`config.mk`:
```
export PLATFORM = ihp-sg13g2
export DESIGN_NAME = d02_truth_scan_flat
export DESIGN_NICKNAME = d
export VERILOG_FILES = /design/src/rtl/d02_truth_scan_pkg.sv /design/src/rtl/d02_truth_scan_if.sv /design/src/rtl/d02_hold_timer.sv /design/src/rtl/d02_truth_scan.sv /design/src/flat_wrapper.sv
export SDC_FILE = /design/constraint.sdc
export NUM_CORES = 1
export LEC_CHECK = 0
export BUFFER_PORTS_ARGS = -buffer_cell sg13g2_buf_2
export CAP_MARGIN = 0
export CORE_MARGIN = 20
export CORE_UTILIZATION = 46
export DETAILED_ROUTE_END_ITERATION = 8
export PLACE_DENSITY = 0.68
export SETUP_SLACK_MARGIN = 0.4
export SLEW_MARGIN = 20
export SYNTH_ARGS = -nofsm -noshare
export SYNTH_HDL_FRONTEND = slang
export SYNTH_SLANG_ARGS = --single-unit
export TNS_END_PERCENT = 10
```
`constraint.sdc`:
```
create_clock -name clk -period 1.01 [get_ports clk]
set_input_delay 0.101 -clock clk [delete_from_list [all_inputs] [get_ports clk]]
set_output_delay 0.101 -clock clk [all_outputs]
set_load 0.02 [all_outputs]
```
`src/rtl/d02_truth_scan_pkg.sv`:
```
// Shared types and constants for the truth-table scanner.
package d02_pkg;

  typedef enum logic [1:0] {
    IDLE   = 2'd0,
    SCAN   = 2'd1,
    FINISH = 2'd2
  } state_e;

  localparam int N_IN    = 4;
  localparam int TABLE_W = 16;

  // Golden table for the lab01 expression NOR(A,B) & NAND(C,D).
  localparam logic [15:0] LAB01_EXPECTED = 16'h0007;

endpackage

```
`src/rtl/d02_truth_scan_if.sv`:
```
// Control and result bundle between a scan requester and the truth scanner.
interface d02_truth_scan_if;
  import d02_pkg::*;

  logic               start;
  logic               busy;
  logic               done;
  logic               pass;
  logic [TABLE_W-1:0] truth_table;
  logic [4:0]         err_cnt;
  logic [3:0]         first_err;

  modport master (
    output start,
    input  busy, done, pass, truth_table, err_cnt, first_err
  );

  modport slave (
    input  start,
    output busy, done, pass, truth_table, err_cnt, first_err
  );

endinterface

```
`src/rtl/d02_hold_timer.sv`:
```
// Counts 0..HOLD-1 while enabled; last marks the final cycle of a hold window.
module d02_hold_timer #(
  parameter int HOLD = 2
) (
  input  logic clk,
  input  logic rst,
  input  logic clr,
  input  logic en,
  output logic last
);

  localparam int CW = (HOLD > 1) ? $clog2(HOLD) : 1;
  localparam logic [CW-1:0] MAX_CNT = CW'(HOLD - 1);

  logic [CW-1:0] cnt;

  always_ff @(posedge clk) begin
    if (rst || clr) begin
      cnt <= '0;
    end else if (en) begin
      cnt <= last ? '0 : cnt + CW'(1);
    end
  end

  assign last = (cnt == MAX_CNT);

endmodule

```
`src/rtl/d02_truth_scan.sv`:
```
// Sweeps all 16 input combinations through a 4-input block and checks its
// captured truth table against EXPECTED.
module d02_truth_scan
  import d02_pkg::*;
#(
  parameter int               HOLD     = 2,
  parameter logic [TABLE_W-1:0] EXPECTED = LAB01_EXPECTED
) (
  input  logic clk,
  input  logic rst,
  input  logic Y,
  output logic A,
  output logic B,
  output logic C,
  output logic D,
  d02_truth_scan_if.slave bus
);

  localparam logic [1:0] S_IDLE   = IDLE;
  localparam logic [1:0] S_SCAN   = SCAN;
  localparam logic [1:0] S_FINISH = FINISH;
  localparam logic [N_IN-1:0] LAST_IDX = N_IN'(TABLE_W - 1);

  logic [1:0]      state;
  logic [N_IN-1:0] idx;
  logic [N_IN-1:0] stim;
  logic            hold_last;
  logic            mismatch;
  logic [4:0]      err_next;

  d02_hold_timer #(.HOLD(HOLD)) u_timer (
    .clk  (clk),
    .rst  (rst),
    .clr  (state != S_SCAN),
    .en   (state == S_SCAN),
    .last (hold_last)
  );

  assign mismatch = Y ^ EXPECTED[idx];
  assign err_next = bus.err_cnt + {4'd0, mismatch};
  assign {A, B, C, D} = stim;

  always_ff @(posedge clk) begin
    if (rst) begin
      state           <= S_IDLE;
      idx             <= '0;
      stim            <= '0;
      bus.busy        <= 1'b0;
      bus.done        <= 1'b0;
      bus.pass        <= 1'b0;
      bus.truth_table <= '0;
      bus.err_cnt     <= '0;
      bus.first_err   <= '0;
    end else begin
      bus.done <= 1'b0;
      case (state)
        S_IDLE: begin
          if (bus.start) begin
            state           <= S_SCAN;
            idx             <= '0;
            stim            <= '0;
            bus.busy        <= 1'b1;
            bus.pass        <= 1'b0;
            bus.truth_table <= '0;
            bus.err_cnt     <= '0;
            bus.first_err   <= '0;
          end
        end
        S_SCAN: begin
          if (hold_last) begin
            bus.truth_table[idx] <= Y;
            bus.err_cnt          <= err_next;
            if (mismatch && bus.err_cnt == 5'd0) begin
              bus.first_err <= idx;
            end
            // The next vector is registered here so it appears exactly
            // when its hold window starts.
            if (idx == LAST_IDX) begin
              state    <= S_FINISH;
              stim     <= '0;
              bus.busy <= 1'b0;
              bus.done <= 1'b1;
              bus.pass <= (err_next == 5'd0);
            end else begin
              idx  <= idx + N_IN'(1);
              stim <= idx + N_IN'(1);
            end
          end
        end
        S_FINISH: begin
          state <= S_IDLE;
        end
        default: begin
          state <= S_IDLE;
        end
      endcase
    end
  end

endmodule

```
`src/flat_wrapper.sv`:
```
// flat-port wrapper written by rule: the top's interface ports become plain ports
module d02_truth_scan_flat import d02_pkg::*;
#(
  parameter int               HOLD     = 2,
  parameter logic [TABLE_W-1:0] EXPECTED = LAB01_EXPECTED
)
  (clk, rst, Y, A, B, C, D, bus_start, bus_busy, bus_done, bus_pass, bus_truth_table, bus_err_cnt, bus_first_err);
  d02_truth_scan_if bus_i ();
  input  logic clk;
  input  logic rst;
  input  logic Y;
  output logic A;
  output logic B;
  output logic C;
  output logic D;
  input wire logic [$bits(bus_i.start)-1:0] bus_start;
  output wire logic [$bits(bus_i.busy)-1:0] bus_busy;
  output wire logic [$bits(bus_i.done)-1:0] bus_done;
  output wire logic [$bits(bus_i.pass)-1:0] bus_pass;
  output wire logic [$bits(bus_i.truth_table)-1:0] bus_truth_table;
  output wire logic [$bits(bus_i.err_cnt)-1:0] bus_err_cnt;
  output wire logic [$bits(bus_i.first_err)-1:0] bus_first_err;
  assign bus_i.start = bus_start;
  assign bus_busy = bus_i.busy;
  assign bus_done = bus_i.done;
  assign bus_pass = bus_i.pass;
  assign bus_truth_table = bus_i.truth_table;
  assign bus_err_cnt = bus_i.err_cnt;
  assign bus_first_err = bus_i.first_err;
  d02_truth_scan #(.HOLD(HOLD), .EXPECTED(EXPECTED)) u_core (.clk(clk), .rst(rst), .Y(Y), .A(A), .B(B), .C(C), .D(D), .bus(bus_i));
endmodule
```
`ihp-sg13g2_excerpts/config.mk`:
```
# Excerpt of ihp-sg13g2/config.mk
# A value set with ?= is a default, which the design's own settings replace.
export DONT_USE_CELLS += \
sg13g2_lgcp_1 \
sg13g2_sighold \
sg13g2_slgcp_1 \
sg13g2_dfrbp_2
export IO_PLACER_V ?= Metal2
export IO_PLACER_H ?= Metal3
export CORE_MARGIN ?= 17.5
export PLACE_DENSITY ?= 0.65
export MIN_ROUTING_LAYER    ?= Metal2
export MAX_ROUTING_LAYER    ?= Metal5
```
`ihp-sg13g2_excerpts/tech.lef`:
```
# Excerpt of ihp-sg13g2/lef/sg13g2_tech.lef
LAYER Metal1
  TYPE ROUTING ;
  DIRECTION HORIZONTAL ;
  PITCH 0.42 ;
  WIDTH 0.16 ;
END Metal1
LAYER Metal2
  TYPE ROUTING ;
  DIRECTION VERTICAL ;
  PITCH 0.48 ;
  WIDTH 0.20 ;
END Metal2
LAYER Metal3
  TYPE ROUTING ;
  DIRECTION HORIZONTAL ;
  PITCH 0.42 ;
  WIDTH 0.20 ;
END Metal3
LAYER Metal4
  TYPE ROUTING ;
  DIRECTION VERTICAL ;
  PITCH 0.48 ;
  WIDTH 0.20 ;
END Metal4
LAYER Metal5
  TYPE ROUTING ;
  DIRECTION HORIZONTAL ;
  PITCH 0.42 ;
  WIDTH 0.20 ;
END Metal5
# Excerpt of ihp-sg13g2/lef/sg13g2_stdcell.lef
SITE CoreSite
  CLASS CORE ;
  SIZE 0.48 BY 3.78 ;
END CoreSite
```
`ihp-sg13g2_excerpts/setRC.tcl`:
```
# Excerpt of ihp-sg13g2/setRC.tcl
# kohm/um and pF/um, for estimates until the routed wires are extracted.
set_layer_rc -layer Metal2 -resistance 2.53519E-03 -capacitance 1.69121E-04
set_layer_rc -layer Metal3 -resistance 1.54329E-03 -capacitance 1.82832E-04
set_layer_rc -layer Metal4 -resistance 6.31424E-04 -capacitance 1.66454E-04
set_layer_rc -layer Metal5 -resistance 6.84051E-04 -capacitance 8.57431E-05
set_wire_rc -signal -resistance 2.07259E-03 -capacitance 1.73072E-04
set_wire_rc -clock -resistance 2.48603E-03 -capacitance 1.44812E-04
```
`ihp-sg13g2_excerpts/cells.lib`:
```
/* An excerpt, not the whole library; the values are those that the flow read. Cells: for some kinds
   of gate, the type with the most total area after synthesis (run 1). It also covers part of the
   worst setup path after synthesis (run 1). Some of that path's arcs have their delay table, with
   only the index points near the path's slews and loads. Other cells, attributes and tables are
   omitted. */
/* ihp-sg13g2/lib/sg13g2_stdcell_typ_1p20V_25C.lib */
library (sg13g2_stdcell_typ_1p20V_25C) {
  delay_model : table_lookup;
  capacitive_load_unit (1,pf);
  leakage_power_unit : "1pW";
  time_unit : "1ns";
  voltage_unit : "1V";
  nom_temperature : 25;
  nom_voltage : 1.2;
  operating_conditions (sg13g2_stdcell_typ_1p20V_25C) {
    process : 1;
    temperature : 25;
    voltage : 1.2;
  }
  lu_table_template (TIMING_DELAY_7x7ds1) {
    variable_1 : input_net_transition;
    variable_2 : total_output_net_capacitance;
  }
  cell (sg13g2_a21oi_1) {
    area : 9.072;
    pin (Y) {
      direction : "output";
      function : "!((A1*A2)+B1)";
      max_capacitance : 0.3;
      timing () {
        related_pin : "A2";
        timing_sense : negative_unate;
        timing_type : combinational;
        cell_fall (TIMING_DELAY_7x7ds1) {
          index_1 ("0.0186, 0.0966");
          index_2 ("0.001, 0.0234");
          values ( \
            "0.0437264, 0.138243", \
            "0.0725252, 0.175583" \
          );
        }
      }
    }
    pin (A1) {
      direction : "input";
      capacitance : 0.00301392;
    }
    pin (A2) {
      direction : "input";
      capacitance : 0.00304949;
    }
    pin (B1) {
      direction : "input";
      capacitance : 0.00287829;
    }
  }
  cell (sg13g2_a22oi_1) {
    area : 10.8486;
    cell_leakage_power : 138.865;
    pin (Y) {
      direction : "output";
      function : "!((A1*A2)+(B1*B2))";
      max_capacitance : 0.3;
    }
    pin (A1) {
      direction : "input";
      capacitance : 0.00310361;
    }
    pin (A2) {
      direction : "input";
      capacitance : 0.00309569;
    }
    pin (B1) {
      direction : "input";
      capacitance : 0.00303787;
    }
    pin (B2) {
      direction : "input";
      capacitance : 0.00301539;
    }
  }
  cell (sg13g2_dfrbpq_1) {
    area : 48.9888;
    cell_leakage_power : 510.516;
    pin (Q) {
      direction : "output";
      function : "IQ";
      max_capacitance : 0.3;
      timing () {
        related_pin : "CLK";
        timing_sense : non_unate;
        timing_type : rising_edge;
        cell_fall (TIMING_DELAY_7x7ds1) {
          index_1 ("0.0186, 0.0966");
          index_2 ("0.039, 0.0648");
          values ( \
            "0.243731, 0.300859", \
            "0.281603, 0.338701" \
          );
        }
      }
    }
    pin (CLK) {
      direction : "input";
      capacitance : 0.00276968;
    }
    pin (D) {
      direction : "input";
      capacitance : 0.00141962;
    }
    pin (RESET_B) {
      direction : "input";
      capacitance : 0.00508666;
    }
    ff (IQ,IQN) {
      clear : "RESET_B'";
      clocked_on : "CLK";
      next_state : "D";
    }
  }
  cell (sg13g2_nor2_1) {
    area : 7.2576;
    cell_leakage_power : 82.9235;
    pin (Y) {
      direction : "output";
      function : "!(A+B)";
      max_capacitance : 0.3;
    }
    pin (A) {
      direction : "input";
      capacitance : 0.00304068;
    }
    pin (B) {
      direction : "input";
      capacitance : 0.00291906;
    }
  }
  cell (sg13g2_nor4_2) {
    area : 21.7728;
    pin (Y) {
      direction : "output";
      function : "!(A+B+C+D)";
      max_capacitance : 0.6;
      timing () {
        related_pin : "B";
        timing_sense : negative_unate;
        timing_type : combinational;
        cell_rise (TIMING_DELAY_7x7ds1) {
          index_1 ("0.0966, 0.174, 0.3294");
          index_2 ("0.001, 0.0468, 0.078");
          values ( \
            "0.131772, 0.407908, 0.592791", \
            "0.148284, 0.429142, 0.614416", \
            "0.171035, 0.469407, 0.655678" \
          );
        }
      }
    }
    pin (A) {
      direction : "input";
      capacitance : 0.00575888;
    }
    pin (B) {
      direction : "input";
      capacitance : 0.00571716;
    }
    pin (C) {
      direction : "input";
      capacitance : 0.00567206;
    }
    pin (D) {
      direction : "input";
      capacitance : 0.00553397;
    }
  }
  cell (sg13g2_o21ai_1) {
    area : 9.072;
    cell_leakage_power : 126.64;
    pin (Y) {
      direction : "output";
      function : "!((A1+A2)*B1)";
      max_capacitance : 0.3;
      timing () {
        related_pin : "A2";
        timing_sense : negative_unate;
        timing_type : combinational;
        cell_fall (TIMING_DELAY_7x7ds1) {
          index_1 ("0.0966, 0.174, 0.3294, 0.6408");
          index_2 ("0.001, 0.0234");
          values ( \
            "0.0625656, 0.168741", \
            "0.0752713, 0.197652", \
            "0.0903018, 0.244209", \
            "0.105905, 0.314431" \
          );
        }
      }
    }
    pin (A1) {
      direction : "input";
      capacitance : 0.00337155;
    }
    pin (A2) {
      direction : "input";
      capacitance : 0.0033406;
    }
    pin (B1) {
      direction : "input";
      capacitance : 0.00320963;
    }
  }
}
```
Use of the excerpt's cells after synthesis (run 1).
Cells by type: dfrbpq_1 (count 40, area of all instances 1959.6 um2); nor2_1 (count 40, area of all instances 290.3 um2); o21ai_1 (count 32, area of all instances 290.3 um2); a22oi_1 (count 20, area of all instances 217.0 um2); a21oi_1 (count 16, area of all instances 145.2 um2); nor4_2 (count 1, area of all instances 21.8 um2); other types (27) (count 98, area of all instances 919.9 um2); all cells (count 247, area of all instances 3844.0 um2).

Cell delays on the worst setup path before layout (run 1). Ideal clock, no wire load.

Path type: register to register. Clock arrival at the launching flip-flop: 0.0000 ns.

Arc by arc: dfrbpq_1 (arc CLK to Q, edges rise to fall, slew at the input 0.0000 ns, fanout 7, load 0.0404 pF, arc delay 0.2377 ns, arrival at the output 0.2377 ns); nor4_2 (arc B to Y, edges fall to rise, slew at the input 0.1291 ns, fanout 1, load 0.0027 pF, arc delay 0.1492 ns, arrival at the output 0.3869 ns); nor2b_2 (arc B_N to Y, edges rise to rise, slew at the input 0.0955 ns, fanout 3, load 0.0088 pF, arc delay 0.1391 ns, arrival at the output 0.5260 ns); a21oi_1 (arc A2 to Y, edges rise to fall, slew at the input 0.0697 ns, fanout 1, load 0.0032 pF, arc delay 0.0722 ns, arrival at the output 0.5982 ns); o21ai_1 (arc A2 to Y, edges fall to rise, slew at the input 0.0608 ns, fanout 4, load 0.0141 pF, arc delay 0.1688 ns, arrival at the output 0.7670 ns); o21ai_1 (arc A2 to Y, edges rise to fall, slew at the input 0.1757 ns, fanout 1, load 0.0014 pF, arc delay 0.0778 ns, arrival at the output 0.8448 ns).

Data arrival time: 0.8448 ns. Data required time: 0.8851 ns. Setup slack: 0.0403 ns.

==> results of run 1 <==
worst max-delay path by stage:
| stage | from | endpoint | slack, ps | cells after the start |
|---|---|---|---|---|
| 4_1_cts | u_core.state[0] | flip-flop | 20 | 5 |
| 2_1_floorplan | u_core.bus.err_cnt[1] | u_core.bus.first_err[0] | 70 | 5 |
| 3_3_place_gp | u_core.u_timer.last | u_core.bus.truth_table[7] | -40 | 6 |
| 3_5_place_dp | u_core.u_timer.last | u_core.bus.truth_table[5] | -60 | 6 |
| 6_report | u_core.state[1] | flip-flop | -10 | 6 |
| 5_1_grt | u_core.state[1] | flip-flop | -100 | 6 |
synth_stat cells (all sizes together):
library cell / number / share of area (%)
a22oi: 20 / 5.6
a21oi: 16 / 3.8
mux2: 2 / 0.99
buf: 16 / 4.3
inv: 9 / 1.3
and4: 1 / 0.38
nand2b: 7 / 1.8
nor3: 5 / 1.2
or2: 4 / 0.94
and2: 8 / 1.9
dfrbpq: 40 / 51
nor4: 1 / 0.57
xnor2: 3 / 1.1
nor2: 41 / 7.8
a21o: 1 / 0.33
or3: 2 / 0.66
a221oi: 1 / 0.38
nand4: 1 / 0.28
xor2: 1 / 0.38
nand2: 23 / 4.3
o21ai: 32 / 7.6
nand3b: 1 / 0.33
nand3: 4 / 0.94
and3: 1 / 0.33
tiehi: 1 / 0.19
nor2b: 6 / 1.6
routing by layer:
| layer | vias up | global-route usage, % | wire, um |
|---|---|---|---|
| Metal5 | - | 0 | 0 |
| Metal4 | 0 | 0 | 121 |
| Metal3 | 23 | 11.20 | 3776 |
| Metal2 | 938 | 14.78 | 4078 |
| Metal1 | 1119 | - | - |
state kept, by name (all words and copies together) (netlist names), named ones only:
signal	flops
u_core.bus.busy	1
u_core.bus.first_err	4
u_core.bus.truth_table	16
u_core.bus.done	1
u_core.idx	4
u_core.bus.err_cnt	5
u_core.stim	4
u_core.bus.pass	1
u_core.u_timer.last	1
u_core.state	2
where the power goes:
| group | internal, mW | switching (mW) | total [mW] |
|---|---|---|---|
| clock | 0.405 | 0.395 | 0.800 |
| combinational | 0.147 | 0.206 | 0.354 |
| sequential | 2.16 | 0.0133 | 2.18 |
| total | 2.71 | 0.615 | 3.33 |
layout make-up:
| cell class | instances | area, um2 | share of cell area, % |
|---|---|---|---|
| Inverter | 9 | 48.99 | 0.8786 |
| Tie cell | 40 | 290.3 | 5.207 |
| Sequential cell | 40 | 2001 | 35.89 |
| Timing Repair Buffer | 106 | 1305 | 23.40 |
| Clock buffer | 16 | 181.4 | 3.254 |
| Multi-Input combinational cell | 181 | 1749 | 31.37 |
cell families (layout without fill, tap and decap cells):
| group | after synthesis | after routing | share of synthesized area [%] |
|---|---|---|---|
| other cells | 1 | 40 | 0.1888 |
| xor+xnor | 4 | 4 | 1.510 |
| mux | 2 | 2 | 0.9912 |
| compound gates | 70 | 70 | 17.68 |
| simple gates | 105 | 105 | 23.08 |
| flops | 40 | 40 | 50.98 |
| buf+inv | 25 | 131 | 5.570 |
per-stage QoR:
stage | util, % | total power [mW] | setup WS, ps | setup TNS [ps]
floorplan | - | 2.409 | 74.09 | 0
CTS | 63.55 | 3.290 | 18.03 | 0
detailed placement | 60.09 | 2.483 | -64.06 | -543.3
global placement | 60.09 | 2.481 | -40.83 | -224.6
global route | 70.32 | 3.455 | -97.84 | -729.2
finish | 70.32 | 3.329 | -14.71 | -14.71
timing repair:
item	in CTS	in global routing
gates resized for setup	17	71
endpoints found under the hold margin	0	0
pin swaps	14	14
setup endpoints to repair	71	72
setup buffers	4	6
==> flow_metrics.tcl, run 1 <==
set metrics [dict create \
    reg2reg_depth 6 \
    r2r_slack_ps -10 \
    wl_per_cell_um 20.35 \
    cts_htree_levels 3 \
    cts-root-buf "buf_4" \
    drive_above_1_share_pct 32.14 \
    drt-initial-drc-count 73 \
    clock_skew_ps 11.57 \
    hp-start "rst" \
    fmax_mhz 975.9 \
    antenna_found_initial 0 \
    ctsHoldBuffers 0 \
    ys_seq_elements 40 \
    die_h_um 131.4 \
    status "finished with violations" \
    synth_cell_types 33 \
    fin_cells 392 \
    vdd.ir_drop.worst_uv 7636 \
    layout.nets 391 \
    die_area_mm2 0.01727 \
    ys_seq_area_share_pct 50.98 \
    failed_checks "negative setup slack" \
    area_delta_synth_final_pct 45.02 \
    clock_latency_ps 230 \
    syn_avg_cell_area_um2 15.57 \
    hold_violations 0 \
    route.detailed.drc 0 \
    ios 36 \
    grt_pass1_vias 2125 \
    syn_inst 247 \
    coreArea_mm2 0.007929 \
    slowest_delay_ps 200 \
    crit-reg2reg-launch "u_core.state[1]" \
    power.leakage_nw 191.0 \
    grt_setup_unrepaired "yes" \
    slew_violations 0 \
    end_kind "flip-flop" \
    vias 2080 \
    cp.required_ps 1100 \
    path_cells "nand3b_1, buf_2, nor3_1, or3_1, a21oi_1, a221oi_1" \
    cts.sinks 40 \
    totalWireLength_um 7976 \
    cts_tree "done" \
    taps 0 \
    finalSetupViolCount 1 \
    syn_area_mm2 0.003845 \
    worstPathArrival_ps 1110 \
    cts_made_buffers 9 \
    nFillCells 382 \
    grt_pass1_wl_um 12300 \
    slowest_stage "dfrbpq_2" \
    drv_fanout 0 \
    grt_max_degree 9 \
    hold-worst-slack_ps 66.15 \
    worstHoldEndpoint "u_core.bus.err_cnt[3]" \
    final_common_cell "buf_1" \
    initial_core_util_pct 48.49 \
    dp_cells 366 \
    startpoint_type "flip-flop" \
    final_cell_mix "48 x buf_1, 40 x tiehi, 35 x buf_2" \
    hpwl_um 5985 \
    crit_fanout 4 \
    worstSetupPathType "flip-flop to flip-flop" \
    hold_depth 2 \
    n_antenna_cell 0 \
    grt_overflow 0 \
    gp_congestion 0.4821 \
    std_cell_rows 23 \
    ant_nets 0 \
    placed_area_mm2 0.004765 \
    clk_path_buf_depth 2 \
    period_minus_slack_ps 1025 \
    grt_usage_pct 6.397 \
    post-route-period-util_pct 101.5 \
    maxCapViolCount 0 \
    setup_slack_ps -14.71 \
    io_buffers 35 \
    fp.dieW_um 131.4 \
    crit_family "simple AND/OR/NAND/NOR gates" \
    power_density_mw_per_mm2 597.1 \
    yosys_warnings 1 \
    viasPerCell 5.306 \
    cp_num_buf_inv 1 \
    design_area_mm2 0.005576 \
    hold_path_class "input pin to flip-flop" \
    first_pass_iters 4 \
    maxSlewHeadroom_pct 92.79 \
    tightestPinTransition_ps 180.8 \
    clkTransAtPathRegs_ps 50 \
]
Note: power is estimated with default switching activity, not from simulation.
==> run 2: changes to the inputs <==
--- a/config.mk
+++ b/config.mk
@@ -8,9 +8,9 @@
 export BUFFER_PORTS_ARGS = -buffer_cell sg13g2_buf_2
 export CAP_MARGIN = 0
 export CORE_MARGIN = 20
-export CORE_UTILIZATION = 46
+export CORE_UTILIZATION = 45
 export DETAILED_ROUTE_END_ITERATION = 8
-export PLACE_DENSITY = 0.68
+export PLACE_DENSITY = 0.67
 export SETUP_SLACK_MARGIN = 0.4
 export SLEW_MARGIN = 20
 export SYNTH_ARGS = -nofsm -noshare
==> run 2 against run 1 <==
  * The flow still finishes with violations (negative setup slack)
  * Routed wire length fell by 0.58%
  * Non-clock buffer count down 5
  * Largest cell class unchanged
  * Final cell count is 1.3% lower
  * Clock power shrank 3.1%
  * Die area is 1.5% higher
  * Worst setup slack lost 28 ps
  * Critical path type unchanged
  * Worst hold slack worse by 6.9 ps
  * Count of clock-buffer cells in the layout unchanged
  * Global-route usage down 0.16 points
  * Sequential power hardly changed
==> flow_metrics.tcl, run 2 (same netlist as run 1, synthesis figures left out) <==
set metrics [dict create \
    status "finished with violations" \
    failed_checks "negative setup slack" \
    final_common_cell "buf_1" \
    die_area_mm2 0.01754 \
    cts.sinks 40 \
    taps 0 \
    grt_pass1_wl_um 12180 \
    slowest_stage "nor2b_2" \
    vdd.ir_drop.worst_uv 4968 \
    wl_per_cell_um 20.49 \
    slowest_delay_ps 220 \
    grt_setup_unrepaired "yes" \
    slew_violations 0 \
    end_kind "flip-flop" \
    clock_skew_ps 3.385 \
    power_density_mw_per_mm2 617.7 \
    cts_made_buffers 9 \
    hold_path_class "input pin to flip-flop" \
    path_cells "mux2_2, nor2b_2, buf_8, mux2_1, and2_1" \
    crit_family "multiplexers" \
    first_pass_iters 4 \
    ant_nets 0 \
    finalSetupViolCount 13 \
    setup_slack_ps -42.46 \
    fmax_mhz 950.2 \
    grt_usage_pct 6.233 \
    reg_top3 "u_core.bus.truth_table x16, u_core.bus.err_cnt x5" \
    largest_reg_flops 16 \
    viasPerCell 5.393 \
    maxSlewHeadroom_pct 91.27 \
    n_antenna_cell 0 \
    startpoint "u_core.state[0]" \
    worstSetupPathType "flip-flop to flip-flop" \
    crit_fanout 8 \
    drive_above_1_share_pct 27.39 \
    clkTransAtPathRegs_ps 40 \
    io_buffers 35 \
    grt_overflow 0 \
    startpoint_type "flip-flop" \
    initial_core_util_pct 47.98 \
    ios 36 \
    drv_fanout 0 \
    period_minus_slack_ps 1052 \
    grt_pass1_vias 2093 \
    vias 2087 \
    maxCapViolCount 0 \
    gp_congestion 0.4819 \
    cts_htree_levels 3 \
    hold-worst-slack_ps 59.28 \
    post-route-period-util_pct 104.2 \
    tightestPinTransition_ps 218.9 \
    hp-start "rst" \
    clk_path_buf_depth 2 \
    drt-initial-drc-count 95 \
    fp.dieW_um 132.4 \
    totalWireLength_um 7930 \
    area_delta_synth_final_pct 39.69 \
    final_cell_mix "50 x buf_1, 40 x tiehi, 36 x nor2_1" \
    hold_violations 0 \
    cp_num_buf_inv 1 \
    hpwl_um 5830 \
    cts-root-buf "buf_4" \
    crit-reg2reg-launch "u_core.state[0]" \
    clock_latency_ps 230 \
    worstPathArrival_ps 1180 \
    fin_total_pwr_mw 3.317 \
    cts_tree "done" \
    largest_register "u_core.bus.truth_table" \
    std_cell_rows 23 \
    coreArea_mm2 0.008012 \
    die_h_um 132.4 \
    grt_max_degree 9 \
    route.detailed.drc 0 \
    cp.required_ps 1130 \
    antenna_found_initial 0 \
    layout.nets 386 \
    power.leakage_nw 198.8 \
]
run 2: changes by cell type in the layout (fill, tap and decap cells not counted), sizes merged:
| cell | previous run | this run |
|---|---|---|
| buf | 122 | 117 |
run 2: area by class of cell:
class	count	area (um2)
inverter	9	48.99
sequential	40	1992
clock buffer	16	181.4
timing repair buffer	101	1136
fill	415	2642
multi-input combinational	181	1722
tie	40	290.3
run 2: metal layers:
layer	GRT usage, %	vias to the layer above	wire, um
Metal1	-	1111	-
Metal2	15.90	935	4233
Metal3	9.798	41	3507
Metal4	0	0	189
Metal5	0	-	0
run 2: worst paths after layout:
kind         cells after the start  slack (ps)                      end
max                              5         -40           u_core.stim[1]
min                              2          60    u_core.bus.err_cnt[3]
max reg2reg                      5         -40           u_core.stim[1]
min reg2reg                      2         300  u_core.bus.first_err[1]
run 2: worst register-to-register path: stages (launching register included):
cell and delay (ps):
dfrbpq_2 200, mux2_2 160, nor2b_2 220, buf_8 140, mux2_1 150, and2_1 70
run 2: repair_timing:
item / CTS / global route
endpoints found under the hold margin: 0 / 0
hold buffers: 0 / 0
gates resized for setup: 11 / 49
setup endpoints to repair: 72 / 72
pin swaps: 7 / 26
setup buffers: 5 / 12
run 2: power breakdown:
| group | internal (mW) | switching, mW | total (mW) |
|---|---|---|---|
| registers | 2.16 | 0.0130 | 2.18 |
| clock network | 0.404 | 0.371 | 0.775 |
| logic | 0.160 | 0.205 | 0.366 |
| total | 2.73 | 0.589 | 3.32 |
run 2: through the flow:
stage / TNS (ps) / util [%] / setup WS [ps] / area (um2) / instances
4_1_cts: 0 / 61.84 / 9.023 / 4955 / 375
3_5_place_dp: -70.67 / 58.45 / -25.63 / 4683 / 354
2_1_floorplan: 0 / - / 74.09 / 4133 / 286
6_report: -163.9 / 67.03 / -42.46 / 5371 / 387
5_1_grt: -1116 / 67.03 / -66.10 / 5371 / 387
3_3_place_gp: -33.34 / 58.45 / -19.35 / 4683 / 354
==> run 3: changes to the inputs <==
--- a/config.mk
+++ b/config.mk
@@ -8,9 +8,9 @@
 export BUFFER_PORTS_ARGS = -buffer_cell sg13g2_buf_2
 export CAP_MARGIN = 0
 export CORE_MARGIN = 20
-export CORE_UTILIZATION = 45
+export CORE_UTILIZATION = 56
 export DETAILED_ROUTE_END_ITERATION = 8
-export PLACE_DENSITY = 0.67
+export PLACE_DENSITY = 0.81
 export SETUP_SLACK_MARGIN = 0.4
 export SLEW_MARGIN = 20
 export SYNTH_ARGS = -nofsm -noshare
==> run 3 against run 2 <==
  * The run still ends with negative setup slack unresolved
  * Final cell count grew 1.0%
  * Global-route usage grew 1.2 points
  * Register-to-register slack is essentially flat
  * Routed wire length grew 20%
  * Die area shrank 14%
  * Via count grew 11%
  * Maximum frequency shrank 0.24%
  * First-iteration DRC count grew 110%
  * Sequential share of layout area shrank 0.76 points
  * Sequential cell count is the same
  * Worst hold slack lost 23 ps
  * Critical endpoint is now u_core.bus.err_cnt[1]
  * Largest cell class unchanged
==> flow_metrics.tcl, run 3 (same netlist as run 1, synthesis figures left out) <==
set metrics [dict create \
    grt_pass1_vias 2065 \
    clock_latency_ps 230 \
    first_pass_iters 5 \
    cts_made_buffers 9 \
    power_density_mw_per_mm2 610.4 \
    largest_register "u_core.bus.truth_table" \
    route.detailed.drc 0 \
    grt_max_degree 9 \
    p_sw_uw 634.1 \
    vdd.ir_drop.worst_uv 12510 \
    finalSetupViolCount 15 \
    cp_num_buf_inv 1 \
    initial_core_util_pct 58.67 \
    gp_congestion 0.4915 \
    p_int_mw 2.734 \
    end_kind "flip-flop" \
    fmax_mhz 947.9 \
    power_switching_share_pct 18.83 \
    post-route-period-util_pct 104.5 \
    pwr-share-clk_pct 23.3 \
    failed_checks "negative setup slack" \
    n_antenna_cell 0 \
    fp.dieW_um 122.9 \
    clk_path_buf_depth 2 \
    layout.nets 390 \
    cts.sinks 40 \
    nFillCells 228 \
    io_buffers 35 \
    setup_slack_ps -44.97 \
    taps 0 \
    wl_per_cell_um 24.38 \
    grt_setup_unrepaired "yes" \
    final_common_cell "buf_1" \
    maxCapViolCount 0 \
    startpoint_type "flip-flop" \
    cts-root-buf "buf_4" \
    clkTransAtPathRegs_ps 50 \
    tightestPinTransition_ps 207.6 \
    cts_tree "done" \
    grt_usage_pct 7.425 \
    vias 2318 \
    clock_skew_ps 6.838 \
    status "finished with violations" \
    area_delta_synth_final_pct 43.51 \
    path_cells "mux2_2, nor2b_2, buf_2, o21ai_1, a22oi_1, nor2_1" \
    seq_power_share_pct 64.7 \
    crit_family "simple AND/OR/NAND/NOR gates" \
    totalWireLength_um 9531 \
    slowest_delay_ps 210 \
    antenna_found_initial 0 \
    largest_reg_flops 16 \
    die_area_mm2 0.01509 \
    final_cell_mix "50 x buf_1, 40 x tiehi, 33 x nor2_1, 33 x buf_2, 32 x o21ai_1" \
    viasPerCell 5.928 \
    slew_violations 0 \
    cp.required_ps 1120 \
    fin_util_pct 84.19 \
    std_cell_rows 21 \
    maxSlewHeadroom_pct 91.72 \
    worstPathArrival_ps 1160 \
    power.leakage_nw 113.4 \
    fin_total_pwr_mw 3.368 \
    ant_nets 0 \
    hold_path_class "input pin to flip-flop" \
    coreArea_mm2 0.006554 \
    drt-initial-drc-count 199 \
    drv_fanout 0 \
    hold_violations 0 \
    cts_htree_levels 3 \
    drive_above_1_share_pct 31.20 \
    p_comb_share_pct 12.0 \
    ios 36 \
    reg_top3 "u_core.bus.truth_table x16, u_core.bus.err_cnt x5" \
    period_minus_slack_ps 1055 \
    slowest_stage "dfrbpq_2" \
    crit_fanout 7 \
    grt_pass1_wl_um 12900 \
    grt_overflow 0 \
    worstSetupPathType "flip-flop to flip-flop" \
    die_h_um 122.9 \
    hpwl_um 6039 \
]
[run 3: cell types whose count changed in the layout (fill, tap and decap cells not counted), sizes merged]
cell,change
buf,+4
[run 3: final cells by class]
class	count	area, um2	area share [%]
Clock buffer	16	181.4	3.288
Multi-Input combinational cell	181	1742	31.57
Sequential cell	40	2005	36.34
Inverter	9	48.99	0.8879
Timing Repair Buffer	105	1250	22.66
Tie cell	40	290.3	5.261
[run 3: path summary, 6_finish.rpt]
check / start / end / slack, ps / cells past startpoint
worst min-delay path: rst / u_core.stim[2] / 40 / 2
worst min register to register: u_core.bus.first_err[2] / u_core.bus.first_err[2] / 300 / 2
worst max-delay path: u_core.state[0] / u_core.bus.err_cnt[1] / -40 / 6
worst max register to register: u_core.state[0] / u_core.bus.err_cnt[1] / -40 / 6
[run 3: metal layers]
| layer | routed length [um] | global-route usage, % | up-vias | share of wire [%] |
|---|---|---|---|---|
| Metal4 | 953 | 0 | 2 | 10 |
| Metal5 | 33 | 0 | - | 0.35 |
| Metal3 | 3811 | 10.96 | 154 | 40 |
| Metal2 | 4732 | 19.90 | 1044 | 50 |
| Metal1 | - | - | 1118 | - |
[run 3: through the flow]
| step | setup WS [ps] | TNS (ps) | instance area (um2) | hold WS, ps | cells |
|---|---|---|---|---|---|
| 6_report | -44.97 | -224.1 | 5518 | 35.83 | 391 |
| 5_1_grt | -82.85 | -1473 | 5518 | 12.44 | 391 |
| 4_1_cts | 31.32 | 0 | 5042 | 24.03 | 386 |
| 3_5_place_dp | -44.43 | -237.7 | 4670 | 259.8 | 357 |
| 3_3_place_gp | 5.422 | 0 | 4670 | 256.4 | 357 |
| 2_1_floorplan | 74.09 | 0 | 4133 | 271.2 | 286 |
[run 3: repair_timing]
action,in CTS,in global routing
gates resized for setup,25,61
pin swaps,17,19
setup buffers,13,5
endpoints found under the setup margin,71,72
hold buffers,0,0
[run 3: power by group through the flow]
stage	combinational, mW	sequential, mW	clock [mW]
finish	0.405	2.18	0.785
global route	0.439	2.18	0.875
CTS	0.338	2.17	0.782
detailed placement	0.288	2.20	0
global placement	0.280	2.19	0
floorplan	0.211	2.20	0
